==> src/rtl/cordic_rot.sv <==
// Iterative rotation-mode CORDIC: 32-bit phase (2^32 per turn) in, Q2.30 cosine/sine out.
// One micro-rotation per clock, valid/ready handshake on both sides.
module cordic_rot #(
    parameter int ITER = 24
) (
    input  logic        clk,
    input  logic        rst_n,
    input  logic        in_valid,
    output logic        in_ready,
    input  logic [31:0] phase,
    output logic        out_valid,
    input  logic        out_ready,
    output logic [31:0] cos_out,
    output logic [31:0] sin_out
);

    typedef enum logic [1:0] {IDLE, RUN, DONE} state_t;

    localparam logic [31:0] K    = 32'h26DD3B6A;
    localparam logic [4:0]  LAST = 5'(ITER - 1);

    // round(atan(2^-i) / (2*pi) * 2^32)
    localparam logic [31:0] ATAN [32] = '{
        32'h20000000, 32'h12E4051E, 32'h09FB385B, 32'h051111D4,
        32'h028B0D43, 32'h0145D7E1, 32'h00A2F61E, 32'h00517C55,
        32'h0028BE53, 32'h00145F2F, 32'h000A2F98, 32'h000517CC,
        32'h00028BE6, 32'h000145F3, 32'h0000A2FA, 32'h0000517D,
        32'h000028BE, 32'h0000145F, 32'h00000A30, 32'h00000518,
        32'h0000028C, 32'h00000146, 32'h000000A3, 32'h00000051,
        32'h00000029, 32'h00000014, 32'h0000000A, 32'h00000005,
        32'h00000003, 32'h00000001, 32'h00000001, 32'h00000000
    };

    state_t             state, state_nx;
    logic [4:0]         cnt;
    logic signed [31:0] x, y, z;
    logic signed [31:0] xs, ys, atan_i;
    logic signed [31:0] x_nx, y_nx, z_nx;

    assign in_ready  = (state == IDLE);
    assign out_valid = (state == DONE);

    always_ff @(posedge clk) begin
        if (!rst_n) state <= IDLE;
        else        state <= state_nx;
    end

    always_comb begin
        state_nx = state;
        case (state)
            IDLE:    if (in_valid)    state_nx = RUN;
            RUN:     if (cnt == LAST) state_nx = DONE;
            DONE:    if (out_ready)   state_nx = IDLE;
            default:                  state_nx = IDLE;
        endcase
    end

    always_comb begin
        xs     = x >>> cnt;
        ys     = y >>> cnt;
        atan_i = ATAN[cnt];
        if (!z[31]) begin
            x_nx = x - ys;
            y_nx = y + xs;
            z_nx = z - atan_i;
        end else begin
            x_nx = x + ys;
            y_nx = y - xs;
            z_nx = z + atan_i;
        end
    end

    always_ff @(posedge clk) begin
        if (!rst_n) begin
            cnt     <= '0;
            x       <= '0;
            y       <= '0;
            z       <= '0;
            cos_out <= '0;
            sin_out <= '0;
        end else begin
            case (state)
                IDLE: if (in_valid) begin
                    cnt <= '0;
                    // Quadrant pre-rotation leaves |z| < 90 degrees
                    case (phase[31:30])
                        2'b00: begin x <= K;  y <= '0; z <= phase;                end
                        2'b01: begin x <= '0; y <= K;  z <= phase - 32'h40000000; end
                        2'b10: begin x <= -K; y <= '0; z <= phase - 32'h80000000; end
                        default: begin x <= K; y <= '0; z <= phase;               end
                    endcase
                end
                RUN: begin
                    x   <= x_nx;
                    y   <= y_nx;
                    z   <= z_nx;
                    cnt <= cnt + 5'd1;
                    if (cnt == LAST) begin
                        cos_out <= x_nx;
                        sin_out <= y_nx;
                    end
                end
                default: ;
            endcase
        end
    end

endmodule

==> config.mk <==
export PLATFORM = asap7
export DESIGN_NAME = cordic_rot
export DESIGN_NICKNAME = d
export VERILOG_FILES = /design/src/rtl/cordic_rot.sv
export SDC_FILE = /design/constraint.sdc
export NUM_CORES = 1
export LEC_CHECK = 0
export ABC_CLOCK_PERIOD_IN_PS = 680
export BUFFER_PORTS_ARGS = -buffer_cell BUFx4_ASAP7_75t_R
export CELL_PAD_IN_SITES_DETAIL_PLACEMENT = 2
export CELL_PAD_IN_SITES_GLOBAL_PLACEMENT = 2
export CORE_ASPECT_RATIO = 0.6
export CORE_MARGIN = 0.75
export CORE_UTILIZATION = 33
export CORNER = BC
export DETAILED_ROUTE_END_ITERATION = 8
export PLACE_DENSITY_LB_ADDON = 0.1
export RECOVER_POWER = 100
export SYNTH_ARGS = -nofsm -noshare
export SYNTH_HDL_FRONTEND = slang
export SYNTH_SLANG_ARGS = --single-unit
==> constraint.sdc <==
# times in ps, capacitances in fF
create_clock -name clk -period 680 [get_ports clk]
set_input_delay 102 -clock clk [delete_from_list [all_inputs] [get_ports clk]]
set_output_delay 102 -clock clk [all_outputs]
set_load 10 [all_outputs]
==> results of run 1 <==
==> kinds of logic (layout without fill, tap and decap cells) <==
group	after synthesis	in the layout	synth area share, %
AOI/OAI and AO/OA	1136	1136	38.0
xor gates and xnor gates	224	224	9.89
adders and majority gates	60	60	2.22
buffers and inverters	439	398	7.54
DFF	167	167	13.4
and+or+nand+nor	1126	1126	29.0
==> per-stage QoR <==
stage	utilization [%]	worst slack [ps]	cells	cell area (sq um)
after floorplan	-	140	3152	364
after global placement	33.6	68.2	3317	369
after detailed placement	33.6	62.4	3317	369
after CTS	34.6	45.6	3349	380
after global routing	34.4	28.4	3349	378
final	34.4	37.8	3349	378
==> final timing paths <==
path | start | endpoint
max reg2reg | cnt[0]$_SDFFE_PN0P_ | x[30]$_SDFFE_PN0P_
max | cnt[0]$_SDFFE_PN0P_ | x[30]$_SDFFE_PN0P_
min | z[1]$_SDFFE_PN0P_ | z[1]$_SDFFE_PN0P_
min reg2reg | z[1]$_SDFFE_PN0P_ | z[1]$_SDFFE_PN0P_
==> cell type report <==
type	count	area [sq um]	area share, %
clock buffer	18	7.76	2.05
clock inverter	14	3.08	0.814
inverter	200	8.79	2.33
multi-input combinational	2546	288	76.1
sequential	167	48.8	12.9
tap	238	6.94	1.84
timing repair buffer	166	14.8	3.93
==> worst max-delay path, cell delays in order (launching register included) <==
cell and delay [ps]:
DFFHQNx3 73, INVx2 46, BUFx2 48, NAND2x1 37, OAI21x1 15, OR3x1 28
AND4x1 28, OR4x1 56, BUFx2 34, AND4x1 16, OR3x1 25, OR3x1 22
AO22x1 29, OR4x1 35, AO21x1 23, OA21x2 24, AND4x1 16, OR4x1 35
OAI22x1 12
==> metal layers <==
| layer | GRT usage, % | part of all wire (%) | up-vias |
|---|---|---|---|
| M3 | 23.6 | 40 | 2215 |
| M5 | 1.31 | 0.97 | 8 |
| M2 | 38.5 | 46 | 19400 |
| M1 | - | - | 11400 |
| M7 | 0 | 0 | - |
| M6 | 0 | 0.027 | 0 |
| M4 | 7.05 | 13 | 177 |
==> power breakdown <==
part / switching, mW / leakage (nW) / internal [mW]
combinational: 1.33 / 241 / 1.20
sequential: 0.0771 / 27.7 / 0.433
clock: 0.220 / 9.60 / 0.372
total: 1.63 / 278 / 2.00
==> Yosys cell counts (17+ instances only) <==
library cell and count:
OR3x1 145, AO221x1 66, OR2x2 118, DFFHQNx1 167, NAND3x1 26, AND3x1 102, XOR2x2 40, BUFx2 215
AND2x2 206, OA21x2 256, AOI211x1 25, MAJx2 57, INVx1 198, NOR3x1 35, AND4x1 32, OR5x1 17
AO211x2 20, AO21x1 231, AOI21x1 60, NOR2x1 114, OR4x1 66, OAI21x1 60, OA211x2 182, AO22x1 53
OA31x2 42, AO32x1 51, XNOR2x2 180, NAND2x1 247
==> registers in the layout (all words and copies together), names as in the netlist <==
name	count
cnt	5
cos_out	32
sin_out	32
state	2
x	32
y	32
z	32
==> impl_results.md, run 1 <==
- Status: finished, final reports clean
- DP HPWL: about 12000 microns
- Fin crit share: 94.4%
- Max cap viols: 0
- P&R area growth vs syn: 3.88%
- Setup violations, final: 0
- Rel. slew slack: between 10% and 20%
- Number of setup buffers added after CTS: 0
- Hold_ws: between 40 and 50 ps
- Final Hold Fails: 0
- RSZ-0062 raised after global routing: false
- M3 wire length: between 5000 and 6000 microns
- Net Count, Synth: between 3000 and 4000
- Setup TNS: 0 ps
- # fillers: approximately 6300
- GRT Total Usage: between 10 and 15%
- Die width: approximately 44 microns
- Total CTS buffers: 17
- M2 wire length: just under 7000 microns
- Most common cell after layout, fill and taps aside: OA21x2
- Pwr/cell area: slightly below 10000 nW/um^2
- Via count: 33200
- Remaining global-route overflow: 0
- First-pass DRT Iterations: 4
- Htree depth: 4
- PostCTS Resize Cnt: 0
- Min-delay worst type: flop to flop
- Synth Register Bits: about 170
- Final Max Tran Viols: 0
- Min Tclk post-route: 642 ps
- Asr flop ratio synth: 0%
- Worst path required time: 725 ps
- Main area contributors after synthesis: DFFHQNx1, XNOR2x2, OA21x2
- # IOs: about 100
- Via-to-Cell Ratio: 9.92
- CTS tree: done
- Hold Buf Count CTS: 0
- Wire per inst: 4.42 microns
- Largest net degree at the start of global routing: between 80 and 90
- Crit end category: flop
- Ys Warns: 1
- Clk pin slew, worst setup/hold paths: 12 ps
- Starting Density: between 30% and 40%
- Fmax: 1560 MHz
- Sink Count: 167
- WL M4: roughly 1900 microns
- Static Leak: between 200 and 300 nW
- Max clock buf depth: 2
- Port Buffers: just over 100
- Max FO, Critical Path: 25
- GP Congestion: around 0.64
- # diodes: 0
- Starting DRT DRC Count: roughly 870
- Share of the synthesized area in the top cell type: a little over an eighth
- Setup CP Type: flop to flop
- Flop-to-flop setup slack: between 30 and 40 ps
- Worst skew pair latency: about 65 ps
- Register area share after synthesis: roughly 13%
- R2R depth: 18
- WHS Path Cells: 1
- Worst Tran Pin Value: around 280 ps
- Total power: ~3.6 mW
- FP Rows: 95
- Final WL: around 15000 microns
- Synthesized area: 364 sq um
- Post-route DRC: 0
- Die area: ~1200 sq um
- CP Data Arrival Time: a little under 700 ps
- First-pass GRT wire length: 20300 microns
- Vias in the first global route: 28800
- Yosys top cell by area: DFFHQNx1
- Worst clock skew: between 9 and 10 ps
- VDD IR max: about 3000 uV
- Most frequent cells in the layout: OA21x2, NAND2x1, AO21x1
- Clk root buf: BUFx16f
- Antenna viol nets, final: 0
- Distinct cells, synth: 50
- Core Box Area: 1100 sq um
- Nets: roughly 3100
- Mapped Cells: around 3200
- Fraction of layout cells with a size suffix above 1: 43.9%
- Ys flop type: DFFHQNx1
- Avg Inst Size Synth: approximately 0.12 sq um
- Die height: 27.2 microns
- CP Launch Type: flop
Note: power is estimated with default switching activity, not from simulation.
==> run 2: changes to the inputs <==
- ABC_AREA: unset -> 0
- RECOVER_POWER: 100 -> unset
==> run 2 against run 1 <==
Compared with the run above:
- combinational power about the same
- critical endpoint unchanged
- sequential share of layout area down 0.069 points
- total power about the same
- global-route usage unchanged
==> impl_results.md, run 2 (synthesis gave the netlist of run 1 again) <==
- GRT Total Usage: 14.3% (unchanged)
- Worst skew pair latency: 65 ps (about the same)
- Rel. slew slack: 29.0% (+16 points)
- Port Buffers: 101 (unchanged)
- Min Tclk post-route: 634 ps (-7.96 ps)
- Die height: 27.2 microns (unchanged)
- Hold_ws: 43.7 ps (-0.00360 ps)
- CTS tree: done
- CP top delay family: simple AND/OR/NAND/NOR gates
- Core Box Area: 1100 sq um (unchanged)
- Setup CP Type: flop to flop
- First-pass GRT wire length: 20300 microns (unchanged)
- Die width: 44.4 microns (unchanged)
- # IOs: 102 (unchanged)
- Final Hold Fails: 0 (unchanged)
- Worst Tran Pin Value: 227 ps (-51.8 ps)
- Max incr delay on CP: 76 ps (+3 ps)
- Sink Count: 167 (unchanged)
- P&R area growth vs syn: 4.44%
- Hold Buf Count CTS: 0 (unchanged)
- Fmax: 1580 MHz (+1.3%)
- # diodes: 0 (unchanged)
- Max FO, Critical Path: 33 (+32%)
- Post-route DRC: 0 (unchanged)
- FP Rows: 95 (unchanged)
- Crit end category: flop
- Total power: 3.63 mW (about the same)
- Wire per inst: 4.43 microns (+0.12%)
- Number of setup buffers added after CTS: 0 (unchanged)
- Via-to-Cell Ratio: 9.93 (+0.11%)
- Clk pin slew, worst setup/hold paths: 12 ps (about the same)
- Die area: 1210 sq um (unchanged)
- Final WL: 14800 microns (+0.12%)
- Total CTS buffers: 17 (unchanged)
- Setup TNS: 0 ps (unchanged)
- Static Leak: 281 nW (+1.0%)
- GP Congestion: 0.642 (unchanged)
- Min-delay worst type: flop to flop
- RSZ-0062 raised after global routing: false
- Max cap viols: 0 (unchanged)
- Most common cell after layout, fill and taps aside: OA21x2
- Vias in the first global route: 28800 (unchanged)
- Starting Density: 33.1% (unchanged)
- CP Data Arrival Time: 679 ps (-8 ps)
- Remaining global-route overflow: 0 (unchanged)
- Fin crit share: 93.3% (-1.2 points)
- Status: finished, final reports clean
- Max clock buf depth: 2 (unchanged)
- VDD IR max: 3060 uV (+0.31%)
- Largest net degree at the start of global routing: 85 (unchanged)
- Htree depth: 4 (unchanged)
- Cell Chain, Critical Path: BUFx6f, BUFx6f, NAND2x1, OA21x2, AOI211x1, OAI21x1, AND4x1, OR4x1, BUFx3, AND2x2, XNOR2x2, OA22x2, AO22x1, OR4x1, AO21x1, OA21x2, AND4x1, OR4x1, OAI22x1
- DP HPWL: 11600 microns (unchanged)
- Worst clock skew: 10.4 ps (+0.642 ps)
- Worst path required time: 724 ps (about the same)
- Fraction of layout cells with a size suffix above 1: 43.9% (unchanged)
- Most used cell along the critical path: OR4x1
- Antenna viol nets, final: 0 (unchanged)
- First-pass DRT Iterations: 4 (unchanged)
- Via count: 33300 (+0.11%)
- Slowest-stage cell, CP: DFFHQNx3
- Nets: 3137 (unchanged)
- PostCTS Resize Cnt: 0 (unchanged)
- Most frequent cells in the layout: OA21x2, NAND2x1, AO21x1
- CP bufs+invs: 3 (unchanged)
- Setup violations, final: 0 (unchanged)
- Pwr/cell area: 9560 nW/um^2 (-0.48%)
- Starting DRT DRC Count: 894 (+3.0%)
- CP Launch Type: flop
- # fillers: 6277 (-0.14%)
- Clk root buf: BUFx16f
- Final Max Tran Viols: 0 (unchanged)
-- run 2: path summary, 6_finish.rpt --
check	end	from	depth (start not counted)	slack, ps
setup / recovery	x[30]$_SDFFE_PN0P_	cnt[1]$_SDFFE_PN0P_	19	46
setup reg to reg	x[30]$_SDFFE_PN0P_	cnt[1]$_SDFFE_PN0P_	19	46
hold reg to reg	z[1]$_SDFFE_PN0P_	z[1]$_SDFFE_PN0P_	1	44
hold / removal	z[1]$_SDFFE_PN0P_	z[1]$_SDFFE_PN0P_	1	44
-- run 2: per-stage QoR --
stage          utilization (%)  instance area [sq um]  cells  setup slack (ps)
2_1_floorplan                -                    364   3152               140
3_3_place_gp              33.6                    369   3317              68.2
3_5_place_dp              33.6                    369   3317              62.4
4_1_cts                   34.6                    380   3349              45.6
5_1_grt                   34.6                    380   3349              40.7
6_report                  34.6                    380   3349              45.8
-- run 2: final cells by class --
| class | count | area [sq um] | area share (%) |
|---|---|---|---|
| Clock buffer | 18 | 7.76 | 2.04 |
| Clock inverter | 14 | 3.08 | 0.810 |
| Inverter | 200 | 8.79 | 2.31 |
| Multi-Input combinational cell | 2546 | 288 | 75.7 |
| Sequential cell | 167 | 48.8 | 12.9 |
| Tap cell | 238 | 6.94 | 1.83 |
| Timing Repair Buffer | 166 | 16.9 | 4.44 |
-- run 2: per-layer routing --
metal  vias to the layer above  GRT usage, %  routed length [microns]
M6                           0             0                        2
M2                       19500          38.5                     6920
M3                        2220          23.6                     5940
M7                           -             0                        0
M1                       11400             -                        -
M4                         169          7.05                     1830
M5                           4          1.31                      136
-- run 2: where the power goes --
group	internal, mW	switching, mW
registers	0.433	0.0771
clock network	0.372	0.219
logic	1.20	1.33
==> run 3: changes to the inputs <==
- REMOVE_ABC_BUFFERS: unset -> 1
==> run 3 against run 2 <==
Compared with the run above:
- hold slack improved by 0.50 ps
- global-route usage down 0.33 points
- sequential power hardly changed
- wire length shrank 2.2%
- sequential cell count did not move
- critical endpoint is now sin_out[29]$_SDFFE_PN0P_
- critical path depth fell by 3
- die area stayed put
- combinational power about the same
==> impl_results.md, run 3 (synthesis gave the netlist of run 1 again) <==
- Status: finished, final reports clean
- Most common cell after layout, fill and taps aside: OA21x2
- Wire per inst: 4.34 microns (-2.0%)
- Hold_ws: 44.2 ps (+0.504 ps)
- Nets: 3132 (-0.16%)
- Largest net degree at the start of global routing: 83 (-2.4%)
- WL M4: 1450 microns (-21%)
- Via-to-Cell Ratio: 9.97 (+0.37%)
- Min-delay worst type: flop to flop
- Via count: 33300 (+0.22%)
- CP Launch Type: flop
- First-pass DRT Iterations: 6 (+2)
- Total power: 3.61 mW (-0.67%)
- Most frequent cells in the layout: OA21x2, NAND2x1, AO21x1
- Worst clock skew: 10.3 ps (-0.184 ps)
- Starting Density: 33.1% (unchanged)
- Max clock buf depth: 2 (unchanged)
- RSZ-0062 raised after global routing: false
- Final WL: 14500 microns (-2.2%)
- Flop-to-flop setup slack: 49 ps (+3 ps)
- Clk root buf: BUFx16f
- Htree depth: 4 (unchanged)
- Antenna viol nets, final: 0 (unchanged)
- RR Startpoint: cnt[0]$_SDFFE_PN0P_
- Top sig layer: M5
- M3 wire length: 5900 microns (-0.57%)
- Worst path required time: 731 ps (+7 ps)
- FP Rows: 95 (unchanged)
- Fmax: 1580 MHz (+0.51%)
- Max FO, Critical Path: 76 (+130%)
- PostCTS Resize Cnt: 0 (unchanged)
- Die area: 1210 sq um (unchanged)
- Final Cell Area: 378 sq um (-0.43%)
- Final Hold Fails: 0 (unchanged)
- Die height: 27.2 microns (unchanged)
- Clk pin slew, worst setup/hold paths: 13 ps (about the same)
- WHS Path Cells: 1 (unchanged)
- Pwr/cell area: 9540 nW/um^2 (-0.24%)
- Max cap viols: 0 (unchanged)
- # IOs: 102 (unchanged)
- Setup CP Type: flop to flop
- Setup violations, final: 0 (unchanged)
- Min Tclk post-route: 631 ps (-3.19 ps)
- DP HPWL: 11200 microns (-3.5%)
- GRT Total Usage: 14.0% (-0.33 points)
- P&R area growth vs syn: 3.99%
- GP Congestion: 0.617 (-3.8%)
- Die width: 44.4 microns (unchanged)
- Fraction of layout cells with a size suffix above 1: 43.8% (-0.090 points)
- Remaining global-route overflow: 0 (unchanged)
- Post-route DRC: 0 (unchanged)
- Worst skew pair latency: 63 ps (about the same)
- Port Buffers: 101 (unchanged)
- # diodes: 0 (unchanged)
- Sink Count: 167 (unchanged)
- Hold Buf Count CTS: 0 (unchanged)
- CP Data Arrival Time: 682 ps (+3 ps)
- Worst Tran Pin Value: 249 ps (+21.3 ps)
- Number of setup buffers added after CTS: 0 (unchanged)
- Fin crit share: 92.8% (-0.47 points)
- Critical R2R Capture: sin_out[29]$_SDFFE_PN0P_
- Core Box Area: 1100 sq um (unchanged)
- First-pass GRT wire length: 20000 microns (-1.7%)
- VDD IR max: 3920 uV (+28%)
- Final Max Tran Viols: 0 (unchanged)
- CTS tree: done
- Crit end category: flop
- Vias in the first global route: 28500 (-1.1%)
- R2R depth: 16 (-3)
- Total CTS buffers: 17 (unchanged)
- Starting DRT DRC Count: 873 (-2.3%)
- Hold Path End: z[1]$_SDFFE_PN0P_
- Placed inst area: 369 sq um (-0.13%)
- M2 wire length: 7010 microns (+1.3%)
- Hold path startpoint: z[1]$_SDFFE_PN0P_
- Static Leak: 280 nW (-0.41%)
- Pre-CTS WS: 68.5 ps (+6.08 ps)
- Rel. slew slack: 22.3% (-6.7 points)
- Final Util: 34.4% (-0.15 points)
- Setup ws final: 49.0 ps (+3.19 ps)
## run 3: changes by cell type in the layout (fill, tap and decap cells not counted), moves of 2 or more
| cell | previous run | this run |
|---|---|---|
| BUFx3 | 50 | 46 |
| BUFx4f | 0 | 2 |
| CKINVDCx8 | 3 | 0 |
| BUFx12 | 0 | 2 |
## run 3: worst max-delay path by stage
stage	from	endpoint	slack, ps	cells past startpoint
final	cnt[0]$_SDFFE_PN0P_	sin_out[29]$_SDFFE_PN0P_	49	16
after global routing	cnt[1]$_SDFFE_PN0P_	sin_out[31]$_SDFFE_PN0P_	42	17
after CTS	cnt[1]$_SDFFE_PN0P_	sin_out[29]$_SDFFE_PN0P_	66	17
after global placement	cnt[1]$_SDFFE_PN0P_	sin_out[29]$_SDFFE_PN0P_	70	17
after detailed placement	cnt[1]$_SDFFE_PN0P_	y[29]$_SDFFE_PN0P_	69	17
after floorplan	cnt[1]$_SDFFE_PN0P_	sin_out[29]$_SDFFE_PN0P_	-553	15
## run 3: power breakdown
group | internal [mW] | leakage (nW) | total (mW) | switching [mW]
logic | 1.20 | 243 | 2.52 | 1.32
registers | 0.433 | 27.7 | 0.509 | 0.0760
clock network | 0.373 | 9.30 | 0.578 | 0.205
total | 2.01 | 280 | 3.61 | 1.60
## run 3: area by class of cell
type                            instances  area [sq um]
Clock buffer                           21          8.02
Fill cell                            6317           720
Tap cell                              238          6.94
Clock inverter                         11          1.68
Timing Repair Buffer                  161          16.4
Multi-Input combinational cell       2546           288
Sequential cell                       167          48.8
Inverter                              200          8.79
## run 3: worst max-delay path, cell delays in order (launching register included)
cell	delay, ps
DFFHQNx3	56
BUFx3	49
NAND2x1	58
OAI22x1	13
OR4x1	33
AND4x1	29
AO21x1	37
OR3x2	48
OR3x1	44
OA211x2	33
OR2x2	21
AO211x2	22
OR3x1	27
OR5x1	33
OA21x2	23
NAND3x1	15
AND3x1	19
## run 3: metal layers
layer | track usage (%) | vias to the layer above
M3 | 23.5 | 2121
M4 | 4.73 | 149
M6 | 0 | 0
M2 | 39.0 | 19700
M5 | 1.46 | 0
M1 | - | 11400
M7 | 0 | -
## run 3: through the flow
stage | setup TNS, ps | std cells
finish | 0 | 3344
global route | 0 | 3344
CTS | 0 | 3344
detailed placement | 0 | 3312
global placement | 0 | 3312
floorplan | -74879 | 2913
